[config.mk]
export PLATFORM = ihp-sg13g2
export DESIGN_NAME = spi_req_arbiter
export DESIGN_NICKNAME = d
export VERILOG_FILES = /design/src/rtl/spi_req_arbiter.sv
export SDC_FILE = /design/constraint.sdc
export NUM_CORES = 1
export LEC_CHECK = 0
export ABC_CLOCK_PERIOD_IN_PS = 1200
export BUFFER_PORTS_ARGS = -buffer_cell sg13g2_buf_2
export CELL_PAD_IN_SITES_DETAIL_PLACEMENT = 1
export CELL_PAD_IN_SITES_GLOBAL_PLACEMENT = 2
export CORE_AREA = 20 20 148 151
export DETAILED_ROUTE_END_ITERATION = 8
export DIE_AREA = 0 0 168 171
export PLACE_DENSITY_LB_ADDON = 0.12
export SETUP_SLACK_MARGIN = 0.1
export SLEW_MARGIN = 20
export SYNTH_ARGS = -nofsm -noshare
export SYNTH_HDL_FRONTEND = slang
export SYNTH_SLANG_ARGS = --single-unit
[constraint.sdc]
create_clock -name CLK -period 1.2 [get_ports CLK]
set_input_delay 0.12 -clock CLK [delete_from_list [all_inputs] [get_ports CLK]]
set_output_delay 0.12 -clock CLK [all_outputs]
set_load 0.05 [all_outputs]
[src/rtl/spi_req_arbiter.sv]
// Round-robin arbiter that shares one SPI master between NUM_REQ requesters.
// Latches per-transfer config at grant and sequences CS setup, launch, completion wait and CS hold.
module spi_req_arbiter #(
  parameter int NUM_REQ     = 4,
  parameter int SETUP_CYC   = 2,
  parameter int HOLD_CYC    = 2,
  parameter int TIMEOUT_CYC = 1024
) (
  input  logic                 CLK,
  input  logic                 RST,
  input  logic [NUM_REQ-1:0]   REQ,
  input  logic [8*NUM_REQ-1:0] REQ_DATA,
  input  logic [NUM_REQ-1:0]   REQ_CPOL,
  input  logic [NUM_REQ-1:0]   REQ_CPHA,
  input  logic [3*NUM_REQ-1:0] REQ_DIV,
  input  logic                 SPI_XFER_DONE,
  output logic [7:0]           SPI_DATA,
  output logic                 SPI_DATA_VALID,
  output logic                 SPI_CPOL,
  output logic                 SPI_CPHA,
  output logic [2:0]           SPI_DIV,
  output logic [NUM_REQ-1:0]   CS_N,
  output logic [NUM_REQ-1:0]   ACK,
  output logic [NUM_REQ-1:0]   ERR,
  output logic                 BUSY
);

  localparam int IDX_W   = $clog2(NUM_REQ);
  localparam int MAX_SH  = (SETUP_CYC > HOLD_CYC) ? SETUP_CYC : HOLD_CYC;
  localparam int CNT_MAX = (TIMEOUT_CYC > MAX_SH) ? TIMEOUT_CYC : MAX_SH;
  localparam int CNT_W   = $clog2(CNT_MAX + 1);

  typedef enum logic [2:0] {
    IDLE,
    SETUP,
    LAUNCH,
    WAIT_DONE,
    HOLD
  } state_t;

  state_t             state_reg, state_next;
  logic [CNT_W-1:0]   cnt_reg, cnt_next;
  logic [IDX_W-1:0]   grant_reg, grant_next;
  logic [IDX_W-1:0]   ptr_reg, ptr_next;
  logic               ok_reg, ok_next;
  logic [7:0]         data_reg, data_next;
  logic               cpol_reg, cpol_next;
  logic               cpha_reg, cpha_next;
  logic [2:0]         div_reg, div_next;
  logic [NUM_REQ-1:0] cs_n_reg, cs_n_next;
  logic [NUM_REQ-1:0] ack_reg, ack_next;
  logic [NUM_REQ-1:0] err_reg, err_next;
  logic               dv_reg, dv_next;
  logic               busy_reg, busy_next;

  logic [7:0]         req_data_arr [NUM_REQ];
  logic [2:0]         req_div_arr  [NUM_REQ];

  logic               found;
  logic [IDX_W-1:0]   found_idx;
  logic [IDX_W-1:0]   cand_idx;
  int                 cand;

  for (genvar gi = 0; gi < NUM_REQ; gi++) begin : g_slice
    assign req_data_arr[gi] = REQ_DATA[8*gi +: 8];
    assign req_div_arr[gi]  = REQ_DIV[3*gi +: 3];
  end

  // Rotating priority search: first requester at or above the pointer, wrapping.
  always_comb begin
    found     = 1'b0;
    found_idx = '0;
    cand      = 0;
    cand_idx  = '0;
    for (int off = 0; off < NUM_REQ; off++) begin
      cand = int'(ptr_reg) + off;
      if (cand >= NUM_REQ) cand = cand - NUM_REQ;
      cand_idx = IDX_W'(cand);
      if (!found && REQ[cand_idx]) begin
        found     = 1'b1;
        found_idx = cand_idx;
      end
    end
  end

  always_comb begin
    state_next = state_reg;
    cnt_next   = cnt_reg;
    grant_next = grant_reg;
    ptr_next   = ptr_reg;
    ok_next    = ok_reg;
    data_next  = data_reg;
    cpol_next  = cpol_reg;
    cpha_next  = cpha_reg;
    div_next   = div_reg;
    case (state_reg)
      IDLE: begin
        if (found) begin
          grant_next = found_idx;
          data_next  = req_data_arr[found_idx];
          cpol_next  = REQ_CPOL[found_idx];
          cpha_next  = REQ_CPHA[found_idx];
          div_next   = req_div_arr[found_idx];
          cnt_next   = '0;
          state_next = SETUP;
        end
      end
      SETUP: begin
        if (cnt_reg == CNT_W'(SETUP_CYC - 1)) begin
          cnt_next   = '0;
          state_next = LAUNCH;
        end else begin
          cnt_next = cnt_reg + 1'b1;
        end
      end
      LAUNCH: begin
        cnt_next   = '0;
        state_next = WAIT_DONE;
      end
      WAIT_DONE: begin
        // A done pulse in the final counted cycle still counts as success.
        if (SPI_XFER_DONE) begin
          ok_next    = 1'b1;
          cnt_next   = '0;
          state_next = HOLD;
        end else if (cnt_reg == CNT_W'(TIMEOUT_CYC - 1)) begin
          ok_next    = 1'b0;
          cnt_next   = '0;
          state_next = HOLD;
        end else begin
          cnt_next = cnt_reg + 1'b1;
        end
      end
      HOLD: begin
        if (cnt_reg == CNT_W'(HOLD_CYC - 1)) begin
          cnt_next   = '0;
          ptr_next   = (grant_reg == IDX_W'(NUM_REQ - 1)) ? '0 : grant_reg + 1'b1;
          state_next = IDLE;
        end else begin
          cnt_next = cnt_reg + 1'b1;
        end
      end
      default: state_next = IDLE;
    endcase
  end

  // Outputs are registered copies of what the next state implies.
  always_comb begin
    cs_n_next = '1;
    ack_next  = '0;
    err_next  = '0;
    dv_next   = (state_next == LAUNCH);
    busy_next = (state_next != IDLE);
    if (state_next != IDLE) cs_n_next[grant_next] = 1'b0;
    if (state_next == HOLD && cnt_next == CNT_W'(HOLD_CYC - 1)) begin
      ack_next[grant_next] = ok_next;
      err_next[grant_next] = ~ok_next;
    end
  end

  always_ff @(posedge CLK or negedge RST) begin
    if (!RST) begin
      state_reg <= IDLE;
      cnt_reg   <= '0;
      grant_reg <= '0;
      ptr_reg   <= '0;
      ok_reg    <= 1'b0;
      data_reg  <= '0;
      cpol_reg  <= 1'b0;
      cpha_reg  <= 1'b0;
      div_reg   <= '0;
      cs_n_reg  <= '1;
      ack_reg   <= '0;
      err_reg   <= '0;
      dv_reg    <= 1'b0;
      busy_reg  <= 1'b0;
    end else begin
      state_reg <= state_next;
      cnt_reg   <= cnt_next;
      grant_reg <= grant_next;
      ptr_reg   <= ptr_next;
      ok_reg    <= ok_next;
      data_reg  <= data_next;
      cpol_reg  <= cpol_next;
      cpha_reg  <= cpha_next;
      div_reg   <= div_next;
      cs_n_reg  <= cs_n_next;
      ack_reg   <= ack_next;
      err_reg   <= err_next;
      dv_reg    <= dv_next;
      busy_reg  <= busy_next;
    end
  end

  assign SPI_DATA       = data_reg;
  assign SPI_DATA_VALID = dv_reg;
  assign SPI_CPOL       = cpol_reg;
  assign SPI_CPHA       = cpha_reg;
  assign SPI_DIV        = div_reg;
  assign CS_N           = cs_n_reg;
  assign ACK            = ack_reg;
  assign ERR            = err_reg;
  assign BUSY           = busy_reg;

endmodule

---- Yosys cells after proc, flatten, opt, wreduce, memory -nomap -nowiden ----
Index checks and enable logic that the tools add are counted.
word-level totals
  output and inout port bits .............. 27
  input bits .............................. 59
  word-level logic and storage cells ...... 115
  bits in registers ....................... 46
operators by class
  eq/ne operators ......................... 10
  order comparisons ....................... 12
  bitwise logic cells ..................... 5
  multiplexer cells ....................... 52
  reduce and logical (&&, ||, !) cells .... 13
  $add $sub $neg .......................... 9
operator list
  operator                                                     number
  2-to-1 mux 11 bit                                            4
  case mux 11 bit (4 select lines)                             1
  equality test 11 x 1 -> 1 bit (second input constant)        2
  2-to-1 mux 2 bit                                             11
  2-to-1 mux 3 bit                                             7
  less-than comparator 2 x 3 -> 1 bit (second input constant)  6
  binary-select mux 8 bit (select 2 bit)                       1
  2-to-1 mux 8 bit                                             2
  case mux 3 bit (5 select lines)                              1
  2-to-1 mux 1 bit                                             14
  binary-select mux 1 bit (select 2 bit)                       6
  greater-or-equal comparator 3 bit (second input constant)    4
  2-to-1 mux 4 bit                                             3
  adder 11 x 1 -> 11 bit (second input constant)               1
  equality test 11 x 10 -> 1 bit (second input constant)       1
  equality test 3 x 2 -> 1 bit (second input constant)         3
  AND 4 bit                                                    2
  subtractor 2 x 1 -> 2 bit (second input constant)            4
  adder 2 x 2 -> 3 bit (second input constant)                 2
  binary-select mux 3 bit (select 2 bit)                       1
  equality test 3 bit (second input constant)                  2
  logical AND 1 bit                                            5
  inverter 4 bit                                               1
  AND reduction 2 bit                                          2
  other kinds (13)                                             15

---- Longest topological paths before layout ----
Gate-level depths: netlist of the first run.
  depth after elaboration ................. 22
  gate-level depth with buffers ........... 9
  gate-level depth less buffers ........... 7

---- Least setup slack after synthesis of the first run ----
OpenSTA, ideal clock, no wires.
  path kind ............................... reg-to-reg
  from .................................... reg state_reg[2]
  to ...................................... reg ack_reg[0], in the netlist ACK[0]
  cell stages (with the launch flop) ...... 10
  period minus slack after synthesis ...... 1313 ps
  required time ........................... 1061 ps
  data arrival time ....................... 1174 ps
  slack ................................... -113 ps
  path buffers ............................ 3
  library setup time ...................... 139 ps
  cells stage by stage .................... dfrbpq_1 buf_8 or3_1 o21ai_1 buf_4 nor2_2 nor4_2 nand4_1 buf_4 nor4_1
between the ends
  word-level cells in the longest chain between the ends .. 8
  elaborated cells on any way between the ends .. 25
  classes of those cells .................. order compare (2); eq/ne (6); mux (12); bitwise (1); reduce/logical (4)
ends and longest elaborated chain
  what                                                                                                                     RTL line  source
  start, declared                                                                                                          41        state_t state_reg, state_next;
  start signal, assigned                                                                                                   178       state_reg <= state_next;
  logical NOT 3 bit                                                                                                        96        case (state_reg)
  2-to-1 mux 2 bit                                                                                                         96
  less-than comparator 2 x 3 -> 1 bit (implied by the code) or greater-or-equal comparator 2 x 1 -> 1 bit (tied branches)  156       ack_next[grant_next] = ok_next;
  logical AND 1 bit (implied by the code)                                                                                  156
  2-to-1 mux 1 bit (implied by the code)                                                                                   156
  demux 1 bit (select 2 bit)                                                                                               156
  AND 4 bit (no source line)                                                                                               -
  2-to-1 mux 4 bit (*)                                                                                                     155       if (state_next == HOLD && cnt_next == CNT_W'(HOLD_CYC - 1)) begin
  net ack_next[0]                                                                                                          51        logic [NUM_REQ-1:0] ack_reg, ack_next;
  end signal, assigned                                                                                                     188       ack_reg <= ack_next;
  end, declared                                                                                                            51
The timed path passes the listed nets; every way through them passes the cells marked *.
A chain may end at the register's enable or synchronous reset.

---- Final worst setup path of the first run ----
  from .................................... reg state_reg[0]
  to ...................................... reg ack_reg[3], in the netlist ACK[3]
The elaborated chain is that of the path after synthesis.

==> results list, run 1 <==
- Outcome: finished, violations left
* Failing checks: negative setup slack
- At the end of the flow the core is filled with cells to 44.05%.
- Worst endpoint required time: 1290 ps
- From left edge to right edge, the die measures 168 um.
- Together, buffers and inverters on the worst path number 3.
* Pin count of the biggest net entering global routing: 9
- Among all flip-flop cells after synthesis, the most frequent one is dfrbpq_1.
- In this run the worst hold path is classified as input pin to asynchronous set/reset pin.
- The area growth from synthesis to layout is 46.98%.
- The final max-slew violation count is 0.
- The multi-input combinational cells in the finished layout cover a total of between 2000 and 2500 um2.
- The final layout contains routed wiring with a total length of 12910 um.
- The initial antenna violation count is 0.
- Routed wirelength normalized by instance count: 25.37 um
- Synth top area cells: dfrbpq_1 (47%), mux2_1 (9.9%), nand2_1 (6.4%)
- Setup violations remaining at the end of the flow were counted as 32.
- Global-route usage over all layers: 6.034%
- The worst setup path is of the flip-flop to flip-flop kind.
- The synthesized netlist devotes a little under a quarter of its cell area to simple gates.
- Synthesis handed over a netlist of 292 instances.
* Antenna diode instance count: 0
- For this block, the initial DRC count from the detailed router was around 110.
* Via count of the first global-routing pass: about 3000
* Maximum fanout encountered on the critical timing path: 8
- Remaining number of nets flagged by the antenna check after routing: 0
- TritonCTS built the clock tree.
- Clock H-tree levels: 3
- Minimum clock period: 1408 ps
- Counting distinct cell types in the post-synthesis netlist gives 36.
- Io pins: 86
* TAP cells: 0
- Row Count: 33
- In the global route stage, Metal3 resource usage came out at 9.451%.
- Pre-CTS worst setup slack: -243.3 ps
* Non-filler cells, final: around 500
- The wire-length estimate of the detail-placed layout is 10280 um.
* Share of layout cells above drive strength 1: between 30% and 40%
- Worst setup SP type: flip-flop
* Leading area contributor after synthesis: dfrbpq_1
- Congestion Overflow GR: 0
- Net switching is between 30% and 40% of the power.
- The worst setup path is captured at a flip-flop.
- Flip-flop count of the largest register, all copies and words added: 11
- In this run the power density over the cells is 966.7 nW/um2.
* Area share of the largest cell type after synthesis: 47.21%
- Area used by sequential logic in the layout: about 2300 um2
* Max-fanout violation count: 0
- The count of final hold-check violations came to 0.
- The first global-routing pass estimated just under 20000 um of wire.
* Post-layout nets: 563
- Of the total synthesized cell area, the portion taken by XOR and XNOR cells is 0.3041%.
- Unrepaired setup endpoints after global routing: true
- The clock network accounts for 10.1% of the total power.
* Max clock buf depth: 2
* Post-CTS Hold Buffers: 0
- Count of warnings emitted by yosys: 1
* Portion of netlist area occupied by mux cells: 9.883%
- In this run the most used layer during global routing was Metal2.
- The synthesized design contains 46 register bits.
- Die area: 28730 um2
* Mean instance size in the synthesized netlist: 16.35 um2
- Cell internal power was estimated by the tool at between 4 and 5 mW.
- For this run, the slowest stage of the critical path takes between 200 and 250 ps.
* Clk pin slew, worst setup/hold paths: 50 ps
- Highest Clock Rate: 0.7100 GHz
* Global routing Metal4 resource utilization: 0%
- Fin crit share: 117.4%
* Portion of the post-synthesis area used by sequential elements: 47.21%
- The tree built by TritonCTS fans out to 46 sinks.
- The share of total power dissipated in combinational logic is between 40% and 50%.
* Headroom to the max-slew limit: 90.57%
* Critical path depth in cells: 9
- Leak pwr: around 550 nW
* Compound-Gate Fraction of Synth Area: 13.63%
- The number of cells on the worst reg-to-reg path is 9.
- The final route contains 2730 vias.
- Worst-path cell chain: buf_2 -> nor2_2 -> a22oi_1 -> buf_2 -> nor2b_1 -> a221oi_1 -> nand4_1 -> buf_4 -> nor4_2
* Initial Utilization: 29.97%
- Largest family of logic cells by synthesized area: simple AND/OR/NAND/NOR gates
* Synthesized netlist net count: 351
* # Max-Cap Violations: 0
* Count of port buffers added during placement: 85
* Post-detailed-route DRC marker count: 0
- The first detailed-routing pass took 6 iterations.
- Total core area: ~16000 um2
* Insertion delay to the later sink of the worst-skew pair: about 230 ps
* Cell family with the largest share of critical-path delay: buffers and inverters
* Number of buffers inserted during clock tree synthesis: 9
- Gpl congestion: between 0.5 and 0.6
- STA puts the critical path data arrival time at 1500 ps.
- VDD sags by at most 0.009766 V.
- Clock skew on the completed layout was measured at roughly 9 ps.
- Most numerous cell on the critical path: buf_2
- The cell sitting at the root of the clock tree is a buf_4.
* Fill cell total of the finished layout: between 1000 and 1500
- For the pin with the worst max-slew slack, the measured transition is around 240 ps.
- On the critical path, the stage with the largest delay is an instance of dfrbpq_2.
* Die height: between 150 and 200 um
* Detailed-route vias per instance: 5.363
* Sequential power share: 41.8%
- Summing every instance area after synthesis gives 4774 um2.
- Placed cell count: 470
* P_sw: between 2 and 2.5 mW
* Global-route track usage on Metal2: 15.45%
- Final total negative setup slack: -4161 ps
- Setup WS post-layout: -208.5 ps
-- synthesized netlist by cell type (all sizes together), types with 3 or more instances --
library cell,n
or3,3
nand4,7
nor2,20
a21oi,16
buf,14
nor2b,8
nand3b,3
nand3,5
a21o,4
or2,3
nand2,43
a22oi,15
mux2,26
nor4,12
o21ai,26
dfrbpq,46
and2,4
nor3,5
inv,20
a221oi,3
nand2b,5
-- logic make-up (layout without fill, tap and decap cells) --
logic type	Yosys count	after routing
simple gates	121	121
buf+inv	34	251
mux	26	26
flops	46	46
xor+xnor	1	1
compound gates	64	64
-- stage by stage --
stage	hold WS (ps)	instance area, um2	power, mW
after floorplan	217.0	4964	4.688
after global placement	269.6	6425	5.718
after detailed placement	272.7	6425	5.752
after CTS	129.2	6826	6.683
after global routing	120.9	7016	7.214
final	138.2	7016	6.783
-- worst paths after layout --
path / slack, ps / start / end
setup / recovery: -210 / state_reg[0] / ACK[3]
hold / removal: 140 / RST / ptr_reg[1]
setup reg to reg: -210 / state_reg[0] / ACK[3]
hold reg to reg: 290 / SPI_DIV[1] / SPI_DIV[1]
max in group asynchronous: 680 / RST / ERR[1]
min in group CLK: 170 / REQ_DATA[29] / SPI_DATA[5]
-- per-layer routing --
metal	routed length (um)	vias up
Metal4	81	0
Metal1	-	1496
Metal2	7388	1213
Metal3	5441	21
Metal5	0	-
-- layout make-up --
class                           count  share of cell area, %
Multi-Input combinational cell    212                  34.06
Inverter                           20                  1.629
Clock inverter                      2                 0.1552
Timing Repair Buffer              215                  29.35
Clock buffer                       14                  2.379
Sequential cell                    46                  32.43
-- power by group through the flow --
stage / sequential (mW) / clock (mW) / combinational, mW
after floorplan: 3.19 / 0 / 1.50
after global placement: 2.87 / 0 / 2.85
after detailed placement: 2.88 / 0 / 2.87
after CTS: 2.84 / 0.718 / 3.13
after global routing: 2.87 / 0.780 / 3.56
final: 2.83 / 0.687 / 3.26
-- repair_timing --
action	CTS	global route
endpoints found under the setup margin	42	42
pin swaps	32	18
setup buffers	9	14
gates cloned	0	0
resized for setup	25	17
endpoints found under the hold margin	0	0
-- layout by cell type, fill, tap and decap left out, types with 4 or more instances in the layout --
| cell | count |
|---|---|
| nor2_1 | 16 |
| and2_1 | 4 |
| buf_8 | 12 |
| a21oi_1 | 10 |
| buf_2 | 109 |
| nor4_2 | 11 |
| nand3_1 | 5 |
| mux2_1 | 26 |
| inv_1 | 21 |
| dfrbpq_1 | 34 |
| o21ai_1 | 26 |
| nor2_2 | 4 |
| nor2b_1 | 7 |
| a22oi_1 | 15 |
| dfrbpq_2 | 12 |
| a21oi_2 | 6 |
| buf_4 | 13 |
| buf_1 | 93 |
| nand4_1 | 7 |
| nand2_1 | 40 |
Note: power is estimated with default switching activity, not from simulation.
==> run 2: changes to the inputs <==
--- a/config.mk
+++ b/config.mk
@@ -5,13 +5,14 @@
 export SDC_FILE = /design/constraint.sdc
 export NUM_CORES = 1
 export LEC_CHECK = 0
+export ABC_AREA = 1
 export ABC_CLOCK_PERIOD_IN_PS = 1200
 export BUFFER_PORTS_ARGS = -buffer_cell sg13g2_buf_2
 export CELL_PAD_IN_SITES_DETAIL_PLACEMENT = 1
 export CELL_PAD_IN_SITES_GLOBAL_PLACEMENT = 2
-export CORE_AREA = 20 20 148 151
+export CORE_AREA = 20 20 152 155
 export DETAILED_ROUTE_END_ITERATION = 8
-export DIE_AREA = 0 0 168 171
+export DIE_AREA = 0 0 172 175
 export PLACE_DENSITY_LB_ADDON = 0.12
 export SETUP_SLACK_MARGIN = 0.1
 export SLEW_MARGIN = 20
==> run 2 against run 1 <==
Effect of this change:
- the flow still finishes with violations (negative setup slack)
- flip-flop and latch count unchanged
- register-to-register slack got worse by 210 ps
- first-iteration DRC count decreased by 12%
- non-clock buffer count increased by 20
- clock skew about the same
- clock-buffer cell count decreased by 5
- total power increased by 30%
- highest routed layer unchanged
==> results list, run 2 <==
* Outcome: finished, violations left (unchanged)
- Failing checks: negative setup slack (unchanged)
- Remaining number of nets flagged by the antenna check after routing: 0 (unchanged)
- Commonest cells post-synth: nand2_1 (87), dfrbpq_1 (46), nor2_1 (41) (was dfrbpq_1 (46), nand2_1 (42), mux2_1 (26), o21ai_1 (26), inv_1 (20))
- Synth top area cells: dfrbpq_1 (46%), nand2_1 (13%), o21ai_1 (6.6%) (was dfrbpq_1 (47%), mux2_1 (9.9%), nand2_1 (6.4%))
- The well-tap cell count was 0 (unchanged).
- The count of boundary I/O pins came to 86 (unchanged).
- Placed wire-length estimate: 11340 um (was 10280 um)
* Largest family of logic cells by synthesized area: simple AND/OR/NAND/NOR gates (unchanged)
- Overall power: 8.791 mW (was 6.783 mW)
* Vias after detailed routing: 3071 (was 2730)
- The area of the die is 30100 um2 (was 28730 um2).
* Pre-CTS worst setup slack: -519.4 ps (was -243.3 ps)
- The combinational share of power was 59.4% (was 48.1%).
- The count of final hold-check violations came to 0 (unchanged).
* CTS root buffer: buf_4 (unchanged)
- Most frequent cells in the layout: buf_1 (111), buf_2 (109), nand2_1 (70), dfrbpq_1 (39), o21ai_1 (36) (was buf_2 (109), buf_1 (93), nand2_1 (40), dfrbpq_1 (34)).
- The portion of the post-synthesis area used by sequential elements is 45.61% (was 47.21%).
* Max clock buf depth: 2 (unchanged)
* Global routing Metal4 resource utilization: 0% (unchanged)
- Total core area: 17400 um2 (was 15930 um2)
- The xor and xnor fraction of the mapped netlist area came to 0.8814% (was 0.3041%).
- The number of maximum-capacitance violations is 0 (unchanged).
- The clock power share was 7.5% (was 10.1%).
* Number of clock sinks: 46 (unchanged)
- Detailed-route vias per instance: 5.026 (was 5.363)
* Peak supply drop: 0.01641 V (was 0.009766 V)
* Compound-Gate Fraction of Synth Area: 8.996% (was 13.63%)
* Antenna diode instance count: 0 (unchanged)
- The clock network latency to the later pin of the worst-skew pair is 240 ps (was 230 ps).
- Register bit total from synthesis: 46 (unchanged)
- Setup crit end kind: flip-flop (unchanged)
- The net count of the mapped netlist came to 434 (was 351).
- Setup WS post-layout: -423.1 ps (was -208.5 ps)
- Fin crit share: 135.3% (was 117.4%)
* Clock H-tree levels: 3 (unchanged)
- The number of buffers inserted by hold repair at cts is 0 (unchanged).
* Arrival time of data at the critical path endpoint: 1740 ps (was 1500 ps)
- Global-route usage over all layers: 6.326% (was 6.034%)
* DRT Wirelength: 14220 um (was 12910 um)
* Setup slack, reg-to-reg: -420 ps (was -210 ps)
* Area share of the largest cell type after synthesis: 45.61% (was 47.21%)
* Worst endpoint required time: 1320 ps (was 1290 ps)
* Antenna violations before repair: 0 (unchanged)
- Post-synthesis instance area: 4941 um2 (was 4774 um2)
- The maximum number of pins on one net before global-route repair was 9 (unchanged).
- Congestion Overflow GR: 0 (unchanged)
* Class of the tightest hold or removal check: input pin to asynchronous set/reset pin (unchanged)
* Leading area contributor after synthesis: dfrbpq_1 (unchanged)
- The net switching fraction of the power came to 39.80% (was 33.48%).
- The power per unit of standard cell area is 1198 nW/um2 (was 966.7 nW/um2).
* Fill cell total of the finished layout: 1322 (was 1177)
- The final critical delay including setup and external delays is 1623 ps (was 1408 ps).
* Area Overhead vs Synth: 48.51% (was 46.98%)
- The switching power came to 3.499 mW (was 2.271 mW).
- The final-stage net count is 670 (was 563).
- The number of max-fanout violations in the final report came to 0 (unchanged).
- The via count of the first global-routing pass was 3353 (was 2958).
- The number of design rule violations left after detail routing is 0 (unchanged).
- Mean instance size in the synthesized netlist: 13.17 um2 (was 16.35 um2)
- The share of post-route cells with drive strength above 1 is 33.72% (was 35.56%).
- The relative slew slack is 90.76% (was 90.57%).
- Row Count: 35 (was 33)
- The detailed-route wire length per cell is 23.28 um (was 25.37 um).
- The proportion of synthesized area in mux cells is 0% (was 9.883%).
- Global-route track usage on Metal2: 16.22% (was 15.45%)
* Area used by sequential logic in the layout: 2266 um2 (was 2275 um2)
- Count of port buffers added during placement: 85 (unchanged)
- The initial core utilization came to 28.39% (was 29.97%).
- Highest Clock Rate: 0.6161 GHz (was 0.7100 GHz)
* Gpl congestion: 0.4759 (was 0.5489)
- The sequential share of power came to 33.1% (was 41.8%).
- Number of buffers inserted during clock tree synthesis: 9 (unchanged)
- The synthesis warning total is 1 (unchanged).
* Number of optimization iterations in the first detailed-route pass: 4 (was 6)
- The cell-internal power came to 5.291 mW (was 4.511 mW).
- Die height: 175 um (was 171 um)
- Global Route Metal3 Usage: 9.726% (was 9.451%)
- The total area of multi-input combinational cells was 2544 um2 (was 2390 um2).
- Maximum fanout encountered on the critical timing path: 6 (was 8)
- Unrepaired setup endpoints after global routing: true (unchanged).
* Global routing's busiest layer: Metal2 (unchanged)
- The first-pass GRT wire length was 21580 um (was 19420 um).
- Die Span X: 172 um (was 168 um)
- Worst setup SP type: flip-flop (unchanged)
- Clk pin slew, worst setup/hold paths: 50 ps (about the same)
- Detailed router's first-iteration violation count: 96 (was 109)
- TritonCTS clock tree: built (unchanged)
- The basic-gate share of the synthesized area counting and, or, nand and nor cells came to 37.90% (was 23.26%).
- The actual slew at the worst max-slew pin was 231.6 ps (was 236.5 ps).
- The number of distinct standard cells referenced by the synthesized netlist came to 29 (was 36).
* Most frequently used cell type in the post-synthesis netlist: nand2_1 (was dfrbpq_1)
- The final max-slew violation count is 0 (unchanged).
- Primary flip-flop cell chosen by synthesis mapping: dfrbpq_1 (unchanged)
* Leading cell type in the layout, fill and taps excluded: buf_1 (was buf_2)
- The worst clock skew on the final layout came to 9.151 ps (was 9.010 ps).
* Type of the worst setup path: flip-flop to flip-flop (unchanged)
* Total of endpoints with negative setup slack in the final report: 35 (was 32)
- The total leakage power was 609.1 nW (was 549.0 nW).
- The sum of negative setup slack came to -11600 ps (was -4161 ps).
- Cells after Synth: 375 (was 292)
- The flip-flop count of the largest register, all copies and words added was 11 (unchanged).
==> run 2: changes by cell type after synthesis, moves of 5 or more <==
cell	before	now
nor2_1	17	41
nand3_1	5	31
a21oi_1	14	9
nand2b_1	5	28
a22oi_1	15	2
nor4_1	10	1
inv_1	20	38
o21ai_1	26	36
nor2b_1	7	19
nand2_1	42	87
mux2_1	26	0
nand4_1	7	1
==> run 2: metrics by stage <==
step	utilization, %	hold slack [ps]	instance area (um2)	cells
after floorplan	-	217.0	5102	375
after global placement	38.02	283.7	6615	564
after detailed placement	38.02	287.7	6615	564
after CTS	40.96	150.9	7127	596
after global routing	42.17	140.6	7337	611
final	42.17	141.5	7337	611
==> run 2: area by class of cell <==
type                       instances  area share (%)
multi-input combinational        278           34.67
sequential                        46           30.89
timing repair buffer             235           28.78
inverter                          41           3.734
clock buffer                       9           1.780
clock inverter                     2          0.1484
==> run 2: critical path: stages (launching register included) <==
cell      delay (ps)
dfrbpq_2         250
buf_8            100
xnor2_1          140
nor2_2            90
nor2b_2           70
nand3b_1         120
buf_2            110
nor2_2            70
nor2_2            50
o21ai_1          160
inv_2             70
nor2_2            70
nand3_1          130
nor2b_1           70
==> run 2: timing repair <==
action	CTS	global route
endpoints found under the hold margin	0	0
setup buffers	21	15
cloned	0	0
resized for setup	49	29
pin swaps	26	16
setup endpoints to repair	43	45
==> run 2: worst paths after layout <==
check / start / endpoint / cells after the start
max: ptr_reg[0] / ACK[3] / 13
min: RST / ptr_reg[0] / 1
max reg2reg: ptr_reg[0] / ACK[3] / 13
min reg2reg: SPI_CPHA / SPI_CPHA / 2
max in group asynchronous: RST / SPI_DATA[3] / 3
min in group CLK: REQ_CPHA[0] / SPI_CPHA / 5
==> run 2: power groups by stage <==
stage	clock network, mW	registers, mW	logic, mW
6_report	0.659	2.91	5.22
4_1_cts	0.677	2.91	5.07
3_3_place_gp	0	2.91	4.60
2_1_floorplan	0	3.29	2.81
5_1_grt	0.737	2.94	5.80
3_5_place_dp	0	2.91	4.66
==> run 2: cell families (layout without fill, tap and decap cells) <==
logic type / count (synthesis) / in the layout
simple gates: 227 / 227
buf+inv: 51 / 287
compound gates: 48 / 48
flops: 46 / 46
xor+xnor: 3 / 3
==> run 2: per-layer routing <==
metal / routed length, um / vias to the layer above
Metal5: 0 / -
Metal4: 68 / 0
Metal3: 6219 / 18
Metal2: 7934 / 1358
Metal1: - / 1695
==> run 3: changes to the inputs <==
--- a/config.mk
+++ b/config.mk
@@ -14,6 +14,7 @@
 export DETAILED_ROUTE_END_ITERATION = 8
 export DIE_AREA = 0 0 172 175
 export PLACE_DENSITY_LB_ADDON = 0.12
+export RECOVER_POWER = 100
 export SETUP_SLACK_MARGIN = 0.1
 export SLEW_MARGIN = 20
 export SYNTH_ARGS = -nofsm -noshare
==> run 3 against run 2 <==
Effect of this change:
- the run still ends with negative setup slack unresolved
- global-route usage unchanged
- worst setup slack better by 5.8 ps
- largest cell class unchanged
- clock skew about the same
- critical endpoint is now CS_N[1]
- critical path depth unchanged
==> results list, run 3 (synthesis gave the netlist of run 2 again) <==
- Most frequent cells in the layout: buf_1 (142), buf_2 (79), nand2_1 (70), dfrbpq_1 (39), o21ai_1 (36) (was buf_1 (111), buf_2 (109), nand2_1 (70), dfrbpq_1 (39), o21ai_1 (36))
- Initial Utilization: 28.39% (unchanged)
- Total of endpoints with negative setup slack in the final report: 35 (unchanged)
- Vias after detailed routing: 3063 (was 3071)
* Clock H-tree levels: 3 (unchanged)
- The share of post-route cells with drive strength above 1 came to 28.64% (was 33.72%).
- The power per unit of standard cell area came to 1199 nW/um2 (was 1198 nW/um2).
- Flip-flop count of the largest register, all copies and words added: 11 (unchanged)
- Proportion of power drawn by the clock network: 7.6% (was 7.5%)
- The number of nets with antenna violations after detailed routing is 0 (unchanged).
* Worst setup SP type: flip-flop (unchanged)
* Sequential power share: 33.3% (was 33.1%)
- Placed wire-length estimate: 11340 um (unchanged)
- The final-stage net count is 670 (unchanged).
- TAP cells: 0 (unchanged)
- The detailed-route wire length per cell is 23.18 um (was 23.28 um).
- The clock network latency to the later pin of the worst-skew pair is 240 ps (about the same).
- Detailed router's first-iteration violation count: 85 (was 96)
- The share of the clock period used by the worst path was 134.8% (was 135.3%).
* Row Count: 35 (unchanged)
- The maximum clock frequency was 0.6183 GHz (was 0.6161 GHz).
* Congestion Overflow GR: 0 (unchanged)
* Relative contribution of combinational cells to total power: 59.1% (was 59.4%)
- The count of final hold-check violations came to 0 (unchanged).
- The maximum number of pins on one net before global-route repair was 9 (unchanged).
- Outcome: finished, violations left (unchanged).
- Worst-path cell chain: buf_8 -> xnor2_1 -> nor2_2 -> nor2b_2 -> nand3b_1 -> buf_2 -> nor2_2 -> nor2_2 -> o21ai_1 -> buf_1 -> nor2_2 -> buf_1 -> nor2b_1 (was buf_8 -> xnor2_1 -> nor2_2 -> nor2b_2 -> nand3b_1 -> buf_2 -> nor2_2 -> nor2_2 -> o21ai_1 -> inv_2 -> nor2_2 -> nand3_1 -> nor2b_1)
- The capturing element type of the critical path was a flip-flop (unchanged).
* Io pins: 86 (unchanged)
- Overall power: 8.715 mW (was 8.791 mW)
- Internal Power: 5.223 mW (was 5.291 mW)
* Gpl congestion: 0.4759 (unchanged)
- The timing endpoint of the critical path is CS_N[1] (was ACK[3]).
* Clk pin slew, worst setup/hold paths: 50 ps (about the same)
- Detailed-route vias per instance: 5.013 (was 5.026)
* Start point of the critical path: ptr_reg[0] (unchanged)
- Die height: 175 um (unchanged)
* Leak pwr: 610.2 nW (was 609.1 nW)
- The number of fillers in the final layout was 1332 (was 1322).
* Max clock buf depth: 2 (unchanged)
- DRT Wirelength: 14170 um (was 14220 um)
* TritonCTS clock tree: built (unchanged)
* Total core area: 17400 um2 (unchanged)
- The TritonCTS sink count was 46 (unchanged).
- Maximum fanout encountered on the critical timing path: 6 (unchanged)
- The class of the tightest hold or removal check is input pin to flip-flop (was input pin to asynchronous set/reset pin).
* Delay of the slowest cell on the worst path: 250 ps (about the same)
- The number of optimization iterations in the first detailed-route pass was 4 (unchanged).
- The first-pass GRT wire length was 21580 um (unchanged).
- Headroom to the max-slew limit: 90.08% (was 90.76%)
- Final Skew: 9.513 ps (was 9.151 ps)
- In this run the most critical hold path is launched from REQ_CPHA[0].
- The area added between synthesis and finish is 47.08% (was 48.51%).
- The number of design rule violations left after detail routing is 0 (unchanged).
* Worst endpoint required time: 1330 ps (was 1320 ps)
- Setup WS post-layout: -417.2 ps (was -423.1 ps)
- The global-route usage over all layers is 6.326% (unchanged).
* Die Span X: 172 um (unchanged)
- The number of buffers inserted by hold repair at cts is 0 (unchanged).
- Minimum clock period: 1617 ps (was 1623 ps)
* Worst R2R Path Depth: 13 (unchanged)
- Antenna diode instance count: 0 (unchanged)
- Count of port buffers added during placement: 85 (unchanged)
* Peak supply drop: 0.01636 V (was 0.01641 V)
- Most numerous cell on the critical path: nor2_2 (unchanged)
- The destination of the worst register-to-register timing path is CS_N[1] (was ACK[3]).
- # Max-Cap Violations: 0 (unchanged)
* Via count of the first global-routing pass: 3353 (unchanged)
- Antenna violations before repair: 0 (unchanged)
- The arrival time at the worst endpoint came to 1750 ps (was 1740 ps).
- Type of the worst setup path: flip-flop to flip-flop (unchanged)
- Die area: 30100 um2 (unchanged)
* Actual slew at the worst max-slew pin: 248.7 ps (was 231.6 ps)
* Max-fanout violation count: 0 (unchanged)
- Number of buffers inserted during clock tree synthesis: 9 (unchanged)
- Slowest cell on the critical path: dfrbpq_2 (unchanged)
- The final max-slew violation count is 0 (unchanged).
- The setup slack of the worst register-to-register path is -420 ps (about the same).
* Switching fraction of total power: 40.06% (was 39.80%)
- RR Startpoint: ptr_reg[0] (unchanged)
- Failing checks: negative setup slack (unchanged)
* Post-layout instance area: 7267 um2 (was 7337 um2)
* CTS root buffer: buf_4 (unchanged)
* P_sw: 3.491 mW (was 3.499 mW)
- The most common cell after layout, fill and taps aside was buf_1 (unchanged).
- Placed cell area: 6615 um2 (unchanged)
* Unrepaired setup endpoints after global routing: true (unchanged)
-- run 3: final cells by class --
| cell class | count | area (um2) | share of cell area [%] |
|---|---|---|---|
| Inverter | 41 | 274.0 | 3.770 |
| Clock inverter | 2 | 10.89 | 0.1498 |
| Clock buffer | 9 | 130.6 | 1.798 |
| Multi-Input combinational cell | 278 | 2544 | 35.01 |
| Sequential cell | 46 | 2266 | 31.19 |
| Timing Repair Buffer | 235 | 2041 | 28.09 |
-- run 3: through the flow --
stage | utilization [%] | cells | TNS (ps) | setup WS [ps] | hold slack, ps
2_1_floorplan | - | 375 | -4276 | -237.2 | 217.0
3_3_place_gp | 38.02 | 564 | -10200 | -402.2 | 283.7
3_5_place_dp | 38.02 | 564 | -12910 | -519.4 | 287.7
4_1_cts | 40.96 | 596 | -11120 | -419.4 | 150.9
5_1_grt | 41.76 | 611 | -16830 | -585.3 | 181.6
6_report | 41.76 | 611 | -11590 | -417.2 | 178.1
-- run 3: power by group through the flow --
stage          combinational (mW)  sequential (mW)  clock [mW]
3_5_place_dp                 4.66             2.91           0
3_3_place_gp                 4.60             2.91           0
6_report                     5.15             2.90       0.659
2_1_floorplan                2.81             3.29           0
4_1_cts                      5.07             2.91       0.677
5_1_grt                      5.73             2.93       0.737
-- run 3: worst max-delay path: cells and delay by family (launching register included) --
family | cells | cell delay, ps
AND/OR/NAND/NOR | 7 | 530
flip-flops | 1 | 250
XOR/XNOR | 1 | 140
AO/OA/AOI/OAI | 1 | 160
buffers and inverters | 4 | 440
-- run 3: how the worst min path moves through the flow --
stage,endpoint,slack (ps),depth (start not counted)
after floorplan,ACK[0],220,0
after global placement,SPI_DIV[1],280,2
after detailed placement,SPI_CPHA,290,2
after CTS,ptr_reg[0],150,1
after global routing,SPI_DIV[1],180,5
final,SPI_CPHA,180,5
-- run 3: timing repair --
| item | in CTS | in global routing |
|---|---|---|
| endpoints found under the setup margin | 43 | 45 |
| pin swaps | 26 | 16 |
| setup buffers | 21 | 15 |
| resized for setup | 49 | 29 |
-- run 3: per-layer routing --
layer	track usage [%]	wire length, um
Metal2	16.22	7906
Metal3	9.726	6195
Metal4	0	63
Metal5	0	0
